===== config.mk =====
export PLATFORM = ihp-sg13g2
export DESIGN_NAME = lane_interleaver
export DESIGN_NICKNAME = d
export VERILOG_FILES = /design/src/rtl/mux_pkg.sv /design/src/rtl/lane_rr_pick.sv /design/src/rtl/lane_interleaver.sv
export SDC_FILE = /design/constraint.sdc
export NUM_CORES = 1
export LEC_CHECK = 0
export BUFFER_PORTS_ARGS = -buffer_cell sg13g2_buf_2
export CORE_UTILIZATION = 60
export CTS_CLUSTER_DIAMETER = 80
export CTS_CLUSTER_SIZE = 8
export DETAILED_ROUTE_END_ITERATION = 8
export PLACE_DENSITY = 0.95
export SKIP_CTS_REPAIR_TIMING = 1
export SYNTH_ARGS = -nofsm -noshare
export SYNTH_HDL_FRONTEND = slang
export SYNTH_SLANG_ARGS = --single-unit

===== constraint.sdc =====
create_clock -name clk_4f -period 5 [get_ports clk_4f]
set_input_delay 1.5 -clock clk_4f [delete_from_list [all_inputs] [get_ports clk_4f]]
set_output_delay 1.5 -clock clk_4f [all_outputs]
set_load 0.02 [all_outputs]

===== src/rtl/mux_pkg.sv =====
// Shared definitions for the lane interleaver and its arbiters.
// Mode encodings and the lane-index width helper.
package mux_pkg;

  localparam logic MODE_FIXED = 1'b0;
  localparam logic MODE_SKIP  = 1'b1;

  function automatic int lane_w(input int n);
    return (n > 2) ? $clog2(n) : 1;
  endfunction

endpackage


===== src/rtl/lane_rr_pick.sv =====
// Circular first-set finder: the lowest set req bit at or after
// start, wrapping past the last lane back to lane 0.
module lane_rr_pick
  import mux_pkg::*;
#(
  parameter int NUM_LANES = 4,
  parameter int LANE_W    = lane_w(NUM_LANES)
) (
  input  logic [NUM_LANES-1:0] req,
  input  logic [LANE_W-1:0]    start,
  output logic                 found,
  output logic [LANE_W-1:0]    idx
);

  int k;

  // Walk offsets downward so the nearest hit is written last.
  always_comb begin
    found = 1'b0;
    idx   = '0;
    k     = 0;
    for (int o = NUM_LANES - 1; o >= 0; o--) begin
      k = int'(start) + o;
      if (k >= NUM_LANES) begin
        k = k - NUM_LANES;
      end
      if (req[k]) begin
        found = 1'b1;
        idx   = LANE_W'(k);
      end
    end
  end

endmodule


===== src/rtl/lane_interleaver.sv =====
// N-lane to one-stream word interleaver with one holding register
// per lane and a round-robin slot pointer, fixed or skip slotting.
module lane_interleaver
  import mux_pkg::*;
#(
  parameter  int DATA_WIDTH = 8,
  parameter  int NUM_LANES  = 4,
  localparam int LANE_W     = lane_w(NUM_LANES)
) (
  input  logic                            clk_4f,
  input  logic                            reset,
  input  logic                            mode_skip,
  input  logic [NUM_LANES*DATA_WIDTH-1:0] in_data,
  input  logic [NUM_LANES-1:0]            in_valid,
  output logic [NUM_LANES-1:0]            in_ready,
  output logic [DATA_WIDTH-1:0]           out_data,
  output logic                            out_valid,
  output logic [LANE_W-1:0]               out_lane,
  input  logic                            out_ready
);

  logic [NUM_LANES-1:0]  hold_full_q, hold_full_d;
  logic [DATA_WIDTH-1:0] hold_data_q [NUM_LANES];
  logic [DATA_WIDTH-1:0] hold_data_d [NUM_LANES];
  logic [LANE_W-1:0]     ptr_q, ptr_d;
  logic [DATA_WIDTH-1:0] out_data_q, out_data_d;
  logic                  out_valid_q, out_valid_d;
  logic [LANE_W-1:0]     out_lane_q, out_lane_d;

  logic              adv;
  logic              drain;
  logic              sel_valid;
  logic [LANE_W-1:0] sel;
  logic              pick_found;
  logic [LANE_W-1:0] pick_idx;

  function automatic logic [LANE_W-1:0] wrap_inc(
    input logic [LANE_W-1:0] x
  );
    return (x == LANE_W'(NUM_LANES - 1)) ? '0 : x + 1'b1;
  endfunction

  lane_rr_pick #(
    .NUM_LANES (NUM_LANES),
    .LANE_W    (LANE_W)
  ) u_pick (
    .req   (hold_full_q),
    .start (ptr_q),
    .found (pick_found),
    .idx   (pick_idx)
  );

  always_comb begin
    adv = !out_valid_q || out_ready;
    if (mode_skip == MODE_SKIP) begin
      sel       = pick_idx;
      sel_valid = pick_found;
    end else begin
      sel       = ptr_q;
      sel_valid = hold_full_q[ptr_q];
    end
    drain = adv && sel_valid;
  end

  // A lane being drained this cycle may accept its next word at once.
  always_comb begin
    in_ready = '0;
    for (int i = 0; i < NUM_LANES; i++) begin
      in_ready[i] = !reset &&
        (!hold_full_q[i] || (drain && sel == LANE_W'(i)));
    end
  end

  always_comb begin
    hold_full_d = hold_full_q;
    hold_data_d = hold_data_q;
    if (drain) begin
      hold_full_d[sel] = 1'b0;
    end
    for (int i = 0; i < NUM_LANES; i++) begin
      if (in_valid[i] && in_ready[i]) begin
        hold_full_d[i] = 1'b1;
        hold_data_d[i] = in_data[i*DATA_WIDTH +: DATA_WIDTH];
      end
    end
  end

  always_comb begin
    ptr_d       = ptr_q;
    out_data_d  = out_data_q;
    out_valid_d = out_valid_q;
    out_lane_d  = out_lane_q;
    if (adv) begin
      if (sel_valid) begin
        out_valid_d = 1'b1;
        out_data_d  = hold_data_q[sel];
        out_lane_d  = sel;
        ptr_d       = wrap_inc(sel);
      end else begin
        out_valid_d = 1'b0;
        // An empty fixed slot is still spent; skip mode just waits.
        if (mode_skip == MODE_FIXED) begin
          out_lane_d = ptr_q;
          ptr_d      = wrap_inc(ptr_q);
        end
      end
    end
  end

  always_ff @(posedge clk_4f) begin
    if (reset) begin
      hold_full_q <= '0;
      for (int i = 0; i < NUM_LANES; i++) begin
        hold_data_q[i] <= '0;
      end
      ptr_q       <= '0;
      out_data_q  <= '0;
      out_valid_q <= 1'b0;
      out_lane_q  <= '0;
    end else begin
      hold_full_q <= hold_full_d;
      for (int i = 0; i < NUM_LANES; i++) begin
        hold_data_q[i] <= hold_data_d[i];
      end
      ptr_q       <= ptr_d;
      out_data_q  <= out_data_d;
      out_valid_q <= out_valid_d;
      out_lane_q  <= out_lane_d;
    end
  end

  assign out_data  = out_data_q;
  assign out_valid = out_valid_q;
  assign out_lane  = out_lane_q;

endmodule


==> results by group, run 1 <==
Setup path
  • CP arrival: 2850 ps
  • RR Endpoint: hold_data_q[1]$_SDFFE_PP0P_
  • R2R cell count: 9
  • Worst flop-to-flop path startpoint: ptr_q[1]$_SDFFE_PP0P_
  • CP Launch Type: input port
  • Worst Path Required: 3500 ps
  • Worst reg2reg setup slack: 2800 ps
  • CP max FO: 8
  • WS Path Type: in2out
  • Crit path capture type: output port

GRT
  • Initial antenna violation count: 0
  • Aggregate global routing overflow: 0
  • Largest net degree at the start of global routing: 9
  • Vias in the first global route: 2290
  • Total Routing Usage GR: 8.33%
  • First-pass GRT wire length: 14800 µm

Die
  • Die area: 0.0161 mm²
  • Die width: about 130 µm
  • Starting Density: 63.7%
  • Rows: 23
  • Core Area: 0.00797 mm²
  • Tapcell count: 0
  • DIE HEIGHT: 127 µm
  • Ports: 55

Finish
  • Nets: 424
  • FILL cells: 349
  • Post-route cell area: a little under 0.006 mm²
  • Most frequent cells in the layout: nor2b_1 (61), buf_2 (54), dfrbpq_1 (49), tiehi (49), mux2_1 (34)
  • Ant diodes: 0
  • Synth-to-layout area growth: 17.0%
  • Final Util: 74.6%
  • FF/Latch Area: 0.00240 mm²
  • Commonest non-fill, non-tap cell in the layout: nor2b_1
  • Fraction of layout cells with a size suffix above 1: 17.0%
  • Area of the multi-input gates: around 0.0023 mm²
  • Cell Count, Final, Fillers Out: about 390

Synth
  • Post-synth top area cell: dfrbpq_1
  • Post-synthesis area per instance: roughly 19 µm²
  • Post-synth cell types: 29
  • Flip-flop and latch count after synthesis: 49
  • Synth top area cells: dfrbpq_1 (47%), mux2_1 (12%), nor2b_1 (11%), mux4_1 (6.8%), nand2_1 (3.1%)
  • Synthesized area: between 0.005 and 0.006 mm²
  • Yosys synthesis warning count: 1
  • Yosys top cell area share: 47.3%
  • Syn Inst Count: 273
  • Register area share after synthesis: roughly 47%
  • Ys flop type: dfrbpq_1

Route
  • Sum of routed wire segments on Metal2: 5420 µm
  • DRC: 0
  • DRT iter0 DRCs: 125
  • Antenna Nets Post-Route: 0
  • Wire per inst: 24.3 µm
  • Via Count: 2205
  • Metal4 WL: 160 µm
  • Metal3 routed WL: roughly 3900 µm
  • WL final: ~9400 µm
  • Post-DR vias/cell: 5.67
  • TritonRoute pass-1 iters: 4

Timing
  • Final setup vio count: 0
  • Final Hold Viols: 0
  • Slew Limit Headroom: 73.5%
  • Final Max Slew Viols: 0
  • Final worst path period need: 4350 ps
  • WHS: a little over 300 ps
  • Final period util: 87.0%
  • Clock skew after layout: 3.41 ps
  • Unrepaired setup endpoints after global routing: no
  • Fmax: 230 MHz
  • Max-fanout violation count: 0
  • Setup TNS: 0 ps
  • Worst-Margin Slew: approximately 670 ps

Run
  • Max-cap violations: 0

Clock network
  • Worst-Skew Late Latency: around 230 ps
  • CTS Root Buffer Type: buf_4
  • Num CTS Buffers: 9
  • Clk buf depth: 2
  • H-tree depth: 3
  • CTS tree: done
  • Clk sink count: a little under 50
  • Worst-path clk slew: 50 ps

Worst hold path
  • Hold_sp: out_data[2]$_SDFFE_PP0P_
  • End of the worst hold path: out_data[2]$_SDFFE_PP0P_
  • Hold Path Depth: 2
  • Tightest Hold Check Type: reg2reg

Placed design
  • Placer congestion estimate: 0.509
  • Placed insts: around 370
  • DP HPWL: ~7400 µm
  • Area post-placement: 0.00577 mm²
  • IO buf count: 54

Power and ir drop
  • Pwr/cell area: 176 mW/mm²
  • Maximum vdd drop: 1080 µV
  • LEAKAGE: 160 nW

Run status
  • Status: finished, final reports clean
==> through the flow <==
stage / setup slack [ps] / total power [mW]
after global placement: 776 / 0.878
after global routing: 498 / 1.08
after floorplan: 999 / 0.842
after detailed placement: 700 / 0.890
after CTS: 686 / 1.04
final: 648 / 1.04
==> critical path, stage by stage <==
cell and delay [ps]:
buf_2 60, buf_1 140, inv_1 100, nand2_1 70
a221oi_1 380, nand3b_1 160, o21ai_1 180, nor2b_1 140
buf_2 110
==> power breakdown <==
group	internal [mW]	switching, mW
Combinational	0.148	0.134
Clock	0.0705	0.0858
Sequential	0.586	0.0187
Total	0.805	0.238
==> worst max path at each step <==
| stage | start | slack (ps) | cells past startpoint | end |
|---|---|---|---|---|
| floorplan | mode_skip | 1000 | 9 | in_ready[3] |
| global placement | mode_skip | 780 | 9 | in_ready[2] |
| detailed placement | mode_skip | 700 | 9 | in_ready[2] |
| CTS | mode_skip | 690 | 9 | in_ready[2] |
| global route | mode_skip | 500 | 9 | in_ready[2] |
| finish | mode_skip | 650 | 9 | in_ready[2] |
==> layer usage <==
layer,GRT usage [%],vias up,part of all wire [%]
Metal1,-,1152,-
Metal4,0,0,1.7
Metal3,11.7,40,41
Metal5,0,-,0
Metal2,22.9,1013,57
==> synthesized netlist by cell type, types with 5 or more instances <==
cell,n
a21oi_1,17
nand2_1,22
nand2b_1,9
buf_8,5
o21ai_1,12
mux2_1,34
nor2b_1,61
nor4_1,5
mux4_1,9
nor2_1,5
dfrbpq_1,49
buf_1,10
inv_1,7
buf_4,6
==> area by class of cell <==
class / instances / area share (%)
sequential: 49 / 40.4
timing repair buffer: 74 / 10.7
multi-input combinational: 194 / 39.5
clock buffer: 9 / 2.20
clock inverter: 7 / 0.641
tie: 49 / 5.98
inverter: 7 / 0.641
==> state kept, by name (all words and copies together) (netlist names) <==
name / flops
out_data: 8
hold_data_q: 32
out_valid: 1
out_lane: 2
hold_full_q: 4
ptr_q: 2
==> cell families (layout without fill, tap and decap cells) <==
family	after synthesis	count (layout)	share of synthesized area (%)
and+or+nand+nor	117	117	20.8
DFF	49	49	47.3
muxes	43	43	18.9
AOI/OAI and AO/OA	33	33	6.22
buffers and inverters	29	97	6.40
other	1	49	0.143
xor gates and xnor gates	1	1	0.286
No activity file was read; power rests on OpenSTA's default activity.
==> inputs of run 2 (changes only) <==
BUFFER_PORTS_ARGS = -buffer_cell sg13g2_buf_4   (was -buffer_cell sg13g2_buf_2)
CTS_BUF_LIST = sg13g2_buf_2 sg13g2_buf_4 sg13g2_buf_8   (was default)
==> results by group, run 2 (synthesis gave the netlist of run 1 again) <==
Timing
  • Setup TNS: 0 ps (unchanged)
  • Final Max Slew Viols: 0 (unchanged)
  • Final Hold Viols: 0 (unchanged)
  • Clock skew after layout: 8.62 ps (+5.21 ps)
  • Final setup vio count: 0 (unchanged)
  • Fmax: 228 MHz (-0.91%)
  • Worst-Margin Slew: 648 ps (-17.5 ps)
  • Slew Limit Headroom: 74.2% (+0.70 points)
  • Max-fanout violation count: 0 (unchanged)
  • Final period util: 87.8% (+0.80 points)
  • Unrepaired setup endpoints after global routing: no
  • Final worst path period need: 4390 ps (+39.8 ps)

GRT
  • Total Routing Usage GR: 8.37% (+0.038 points)
  • Vias in the first global route: 2256 (-1.5%)
  • Largest net degree at the start of global routing: 9 (unchanged)
  • Initial antenna violation count: 0 (unchanged)
  • Aggregate global routing overflow: 0 (unchanged)
  • First-pass GRT wire length: 14900 µm (+0.49%)

Route
  • Max layer used: Metal5
  • Post-DR vias/cell: 5.62 (-0.93%)
  • Antenna Nets Post-Route: 0 (unchanged)
  • DRT iter0 DRCs: 177 (+42%)
  • Via Count: 2190 (-0.68%)
  • Metal3 routed WL: 3830 µm (-0.96%)
  • WL final: 9370 µm (-0.84%)
  • TritonRoute pass-1 iters: 4 (unchanged)
  • Sum of routed wire segments on Metal2: 5180 µm (-4.5%)
  • Metal4 WL: 342 µm (+110%)
  • DRC: 0 (unchanged)
  • Wire per inst: 24.0 µm (-1.1%)

Finish
  • Biggest register: hold_data_q
  • Nets: 425 (+0.24%)
  • Most frequent cells in the layout: buf_4 (63), nor2b_1 (61), dfrbpq_1 (49), tiehi (49), mux2_1 (34)
  • Ant diodes: 0 (unchanged)
  • Commonest non-fill, non-tap cell in the layout: buf_4
  • Fraction of layout cells with a size suffix above 1: 16.9% (-0.044 points)
  • Post-route cell area: 0.00624 mm² (+5.1%)
  • Largest register FFs: 32 (unchanged)
  • Synth-to-layout area growth: 23.0%

Run
  • Max-cap violations: 0 (unchanged)

Power and ir drop
  • Switching share of power: 22.7% (-0.13 points)
  • P_sw: 0.241 mW (+0.93%)
  • Clock share of power: 15.0% (about the same)
  • Pwr/cell area: 170 mW/mm² (-3.4%)
  • Sequential power share: 57.3% (-0.7 points)
  • Logic pwr share: 27.7% (+0.7 points)
  • Maximum vdd drop: 1480 µV (+38%)
  • Internal power: 0.818 mW (+1.7%)
  • LEAKAGE: 154 nW (-3.7%)

Setup path
  • Crit path capture type: output port
  • WP buf/inv: 5 (+1)
  • CP arrival: 2890 ps (+40 ps)
  • WS Path Type: in2out
  • Cells along the critical path: buf_4, buf_1, inv_1, a21o_1, a221oi_1, buf_1, nand3b_1, o21ai_1, nor2b_1, buf_4
  • CP Launch Type: input port
  • CP max FO: 8 (unchanged)
  • Family with the most delay on the worst path: buffers and inverters
  • Worst Path Required: 3500 ps (about the same)
  • Max stage delay on crit path: 230 ps (-150 ps)
  • Slowest cell on crit path: buf_1
  • Worst reg2reg setup slack: 2950 ps (+150 ps)

Die
  • Tapcell count: 0 (unchanged)
  • Die area: 0.0161 mm² (unchanged)
  • Rows: 23 (unchanged)
  • Core Area: 0.00797 mm² (unchanged)
  • Ports: 55 (unchanged)
  • Starting Density: 63.7% (unchanged)
  • Die width: 127 µm (unchanged)
  • DIE HEIGHT: 127 µm (unchanged)

Run status
  • Status: finished, final reports clean

Placed design
  • Placer congestion estimate: 0.510 (about the same)
  • IO buf count: 54 (unchanged)
  • Area post-placement: 0.00607 mm² (+5.2%)
  • DP HPWL: 7520 µm (+0.95%)

Clock network
  • Worst-Skew Late Latency: 230 ps (about the same)
  • Clk sink count: 49 (unchanged)
  • Clk buf depth: 2 (unchanged)
  • CTS tree: done
  • H-tree depth: 3 (unchanged)
  • Worst-path clk slew: 50 ps (about the same)
  • Num CTS Buffers: 9 (unchanged)
  • CTS Root Buffer Type: buf_4

Worst hold path
  • Tightest Hold Check Type: reg2reg
run 2: changes by cell type in the layout (fill, tap and decap cells not counted), sizes merged:
| cell | change |
|---|---|
| buf | +1 |
run 2: area by class of cell:
class                           instances  area, µm²
Sequential cell                        49       2400
Multi-Input combinational cell        194       2340
Fill cell                             308       1730
Timing Repair Buffer                   75        936
Tie cell                               49        356
Clock buffer                            9        131
Clock inverter                          7       38.1
Inverter                                7       38.1
run 2: final timing paths:
| path | from | to | cells after the start |
|---|---|---|---|
| max | mode_skip | in_ready[1] | 10 |
| min | out_data[2]$_SDFFE_PP0P_ | out_data[2]$_SDFFE_PP0P_ | 2 |
| max reg2reg | hold_full_q[1]$_SDFFE_PP0P_ | hold_data_q[3]$_SDFFE_PP0P_ | 8 |
| min reg2reg | out_data[2]$_SDFFE_PP0P_ | out_data[2]$_SDFFE_PP0P_ | 2 |
run 2: worst register-to-register path, stage delays in order, from the launching register on:
cell and delay (ps):
dfrbpq_1 240, buf_1 170, mux2_1 140, nor3_2 50, nor4_2 180, o21ai_1 200
o21ai_1 560, mux2_1 290, nor2b_1 80
run 2: metrics by stage:
stage / hold WS, ps / total power [mW] / util, % / worst slack, ps / cells
after floorplan: 334 / 0.842 / - / 999 / 321
after global placement: 294 / 0.893 / 76.2 / 719 / 374
after detailed placement: 298 / 0.904 / 76.2 / 614 / 374
after CTS: 312 / 1.06 / 78.3 / 611 / 390
after global routing: 337 / 1.10 / 78.3 / 482 / 390
final: 307 / 1.06 / 78.3 / 608 / 390
run 2: power groups by stage:
stage / combinational (mW) / sequential (mW) / clock (mW)
2_1_floorplan: 0.229 / 0.612 / 0
3_3_place_gp: 0.281 / 0.611 / 0
3_5_place_dp: 0.290 / 0.614 / 0
4_1_cts: 0.292 / 0.607 / 0.161
5_1_grt: 0.315 / 0.610 / 0.175
6_report: 0.293 / 0.607 / 0.158
run 2: per-layer routing:
layer / track usage (%) / up-vias
Metal1: - / 1151
Metal2: 23.1 / 974
Metal3: 11.7 / 61
Metal4: 0 / 4
Metal5: 0 / -
==> inputs of run 3 (changes only) <==
PLACE_DENSITY = 0.86   (was 0.95)
==> results by group, run 3 (synthesis gave the netlist of run 1 again) <==
Timing
  • Max-fanout violation count: 0 (unchanged)
  • Fmax: 228 MHz (+0.18%)
  • Setup TNS: 0 ps (unchanged)
  • Final setup vio count: 0 (unchanged)
  • WHS: 305 ps (-1.87 ps)
  • Final WS setup: 616 ps (+7.76 ps)
  • Worst-Margin Slew: 642 ps (-5.84 ps)
  • Clock skew after layout: 5.82 ps (-2.81 ps)
  • Final Max Slew Viols: 0 (unchanged)
  • Unrepaired setup endpoints after global routing: no
  • Final Hold Viols: 0 (unchanged)
  • Slew Limit Headroom: 74.4% (+0.23 points)
  • Final period util: 87.7% (-0.16 points)
  • Final worst path period need: 4380 ps (-7.77 ps)

Placed design
  • DP HPWL: 7190 µm (-4.3%)
  • Placer congestion estimate: 0.495 (-2.8%)
  • Pre-CTS WS: 649 ps (+34.6 ps)
  • IO buf count: 54 (unchanged)

Finish
  • Synth-to-layout area growth: 23.0% (unchanged)
  • Ant diodes: 0 (unchanged)
  • Biggest register: hold_data_q
  • Nets: 425 (unchanged)
  • Most frequent cells in the layout: buf_4 (63), nor2b_1 (61), dfrbpq_1 (49), tiehi (49), mux2_1 (34)
  • Commonest non-fill, non-tap cell in the layout: buf_4
  • Largest register FFs: 32 (unchanged)
  • FILL cells: 358 (+16%)
  • Fraction of layout cells with a size suffix above 1: 16.9% (unchanged)

GRT
  • Aggregate global routing overflow: 0 (unchanged)
  • First-pass GRT wire length: 14700 µm (-1.5%)
  • Total Routing Usage GR: 8.10% (-0.26 points)
  • Largest net degree at the start of global routing: 9 (unchanged)
  • Initial antenna violation count: 0 (unchanged)
  • Vias in the first global route: 2291 (+1.6%)

Route
  • Antenna Nets Post-Route: 0 (unchanged)
  • DRT iter0 DRCs: 173 (-2.3%)
  • DRC: 0 (unchanged)
  • Via Count: 2133 (-2.6%)
  • Wire per inst: 22.8 µm (-4.9%)
  • WL final: 8910 µm (-4.9%)
  • Post-DR vias/cell: 5.47 (-2.6%)
  • TritonRoute pass-1 iters: 4 (unchanged)

Setup path
  • CP arrival: 2880 ps (about the same)
  • CP max FO: 8 (unchanged)
  • Crit path capture type: output port
  • Worst Path Required: 3500 ps (about the same)
  • WS Path Type: in2out
  • R2R cell count: 9 (+1)
  • Worst flop-to-flop path startpoint: ptr_q[1]$_SDFFE_PP0P_
  • Worst reg2reg setup slack: 2990 ps (+40 ps)
  • RR Endpoint: hold_data_q[23]$_SDFFE_PP0P_
  • CP Launch Type: input port

Power and ir drop
  • Logic pwr share: 27.8% (about the same)
  • Total Power: 1.05 mW (-0.57%)
  • Maximum vdd drop: 2450 µV (+65%)
  • Clock share of power: 14.8% (-0.2 points)
  • Internal power: 0.819 mW (about the same)
  • LEAKAGE: 144 nW (-6.7%)
  • Switching share of power: 22.3% (-0.46 points)
  • P_sw: 0.234 mW (-2.6%)
  • Sequential power share: 57.4% (about the same)
  • Pwr/cell area: 169 mW/mm² (-0.57%)

Worst hold path
  • Tightest Hold Check Type: reg2reg
  • End of the worst hold path: out_data[2]$_SDFFE_PP0P_
  • Hold Path Depth: 2 (unchanged)
  • Hold_sp: out_data[2]$_SDFFE_PP0P_

Clock network
  • Worst-Skew Late Latency: 230 ps (about the same)
  • CTS tree: done
  • Clk sink count: 49 (unchanged)
  • H-tree depth: 3 (unchanged)
  • Clk buf depth: 2 (unchanged)
  • Worst-path clk slew: 40 ps (about the same)
  • Num CTS Buffers: 9 (unchanged)
  • CTS Root Buffer Type: buf_4

Die
  • Core Area: 0.00797 mm² (unchanged)
  • Starting Density: 63.7% (unchanged)
  • Rows: 23 (unchanged)
  • Ports: 55 (unchanged)
  • DIE HEIGHT: 127 µm (unchanged)
  • Die width: 127 µm (unchanged)
  • Die area: 0.0161 mm² (unchanged)
  • Tapcell count: 0 (unchanged)

Run
  • Max-cap violations: 0 (unchanged)

Run status
  • Status: finished, final reports clean
run 3: cell type report:
cell class                 count  area, µm²  area share, %
sequential                    49       2400           38.4
multi-input combinational    194       2340           37.5
timing repair buffer          75        936           15.0
tie                           49        356           5.70
clock buffer                   9        131           2.09
clock inverter                 7       38.1          0.610
inverter                       7       38.1          0.610
run 3: layer usage:
metal   GRT usage (%)  up-vias  wire length (µm)
Metal1              -     1151                 -
Metal2           21.1      931              4810
Metal3           12.4       51              3880
Metal4              0        0               223
Metal5              0        -                 0
run 3: power groups by stage:
stage / clock network, mW / registers (mW) / logic [mW]
after floorplan: 0 / 0.612 / 0.229
after global placement: 0 / 0.610 / 0.285
after detailed placement: 0 / 0.611 / 0.291
after CTS: 0.160 / 0.604 / 0.292
after global routing: 0.176 / 0.608 / 0.316
final: 0.156 / 0.604 / 0.293
run 3: worst max-delay path: stages:
cell	delay (ps)
buf_4	80
buf_1	130
nand2b_1	100
o21ai_1	110
a221oi_1	130
buf_1	180
or3_1	170
o21ai_1	170
nor2b_1	180
buf_4	130
run 3: worst max-delay path by stage:
stage	from	endpoint	cells after the start
global placement	mode_skip	in_ready[1]	10
floorplan	mode_skip	in_ready[3]	9
detailed placement	mode_skip	in_ready[1]	10
CTS	mode_skip	in_ready[1]	10
finish	mode_skip	in_ready[0]	10
global route	mode_skip	in_ready[1]	10
run 3: stage by stage:
step	cell area (µm²)	utilization, %	cells
final	6240	78.3	390
after global routing	6240	78.3	390
after CTS	6240	78.3	390
after detailed placement	6070	76.2	374
after global placement	6070	76.2	374
after floorplan	5430	-	321
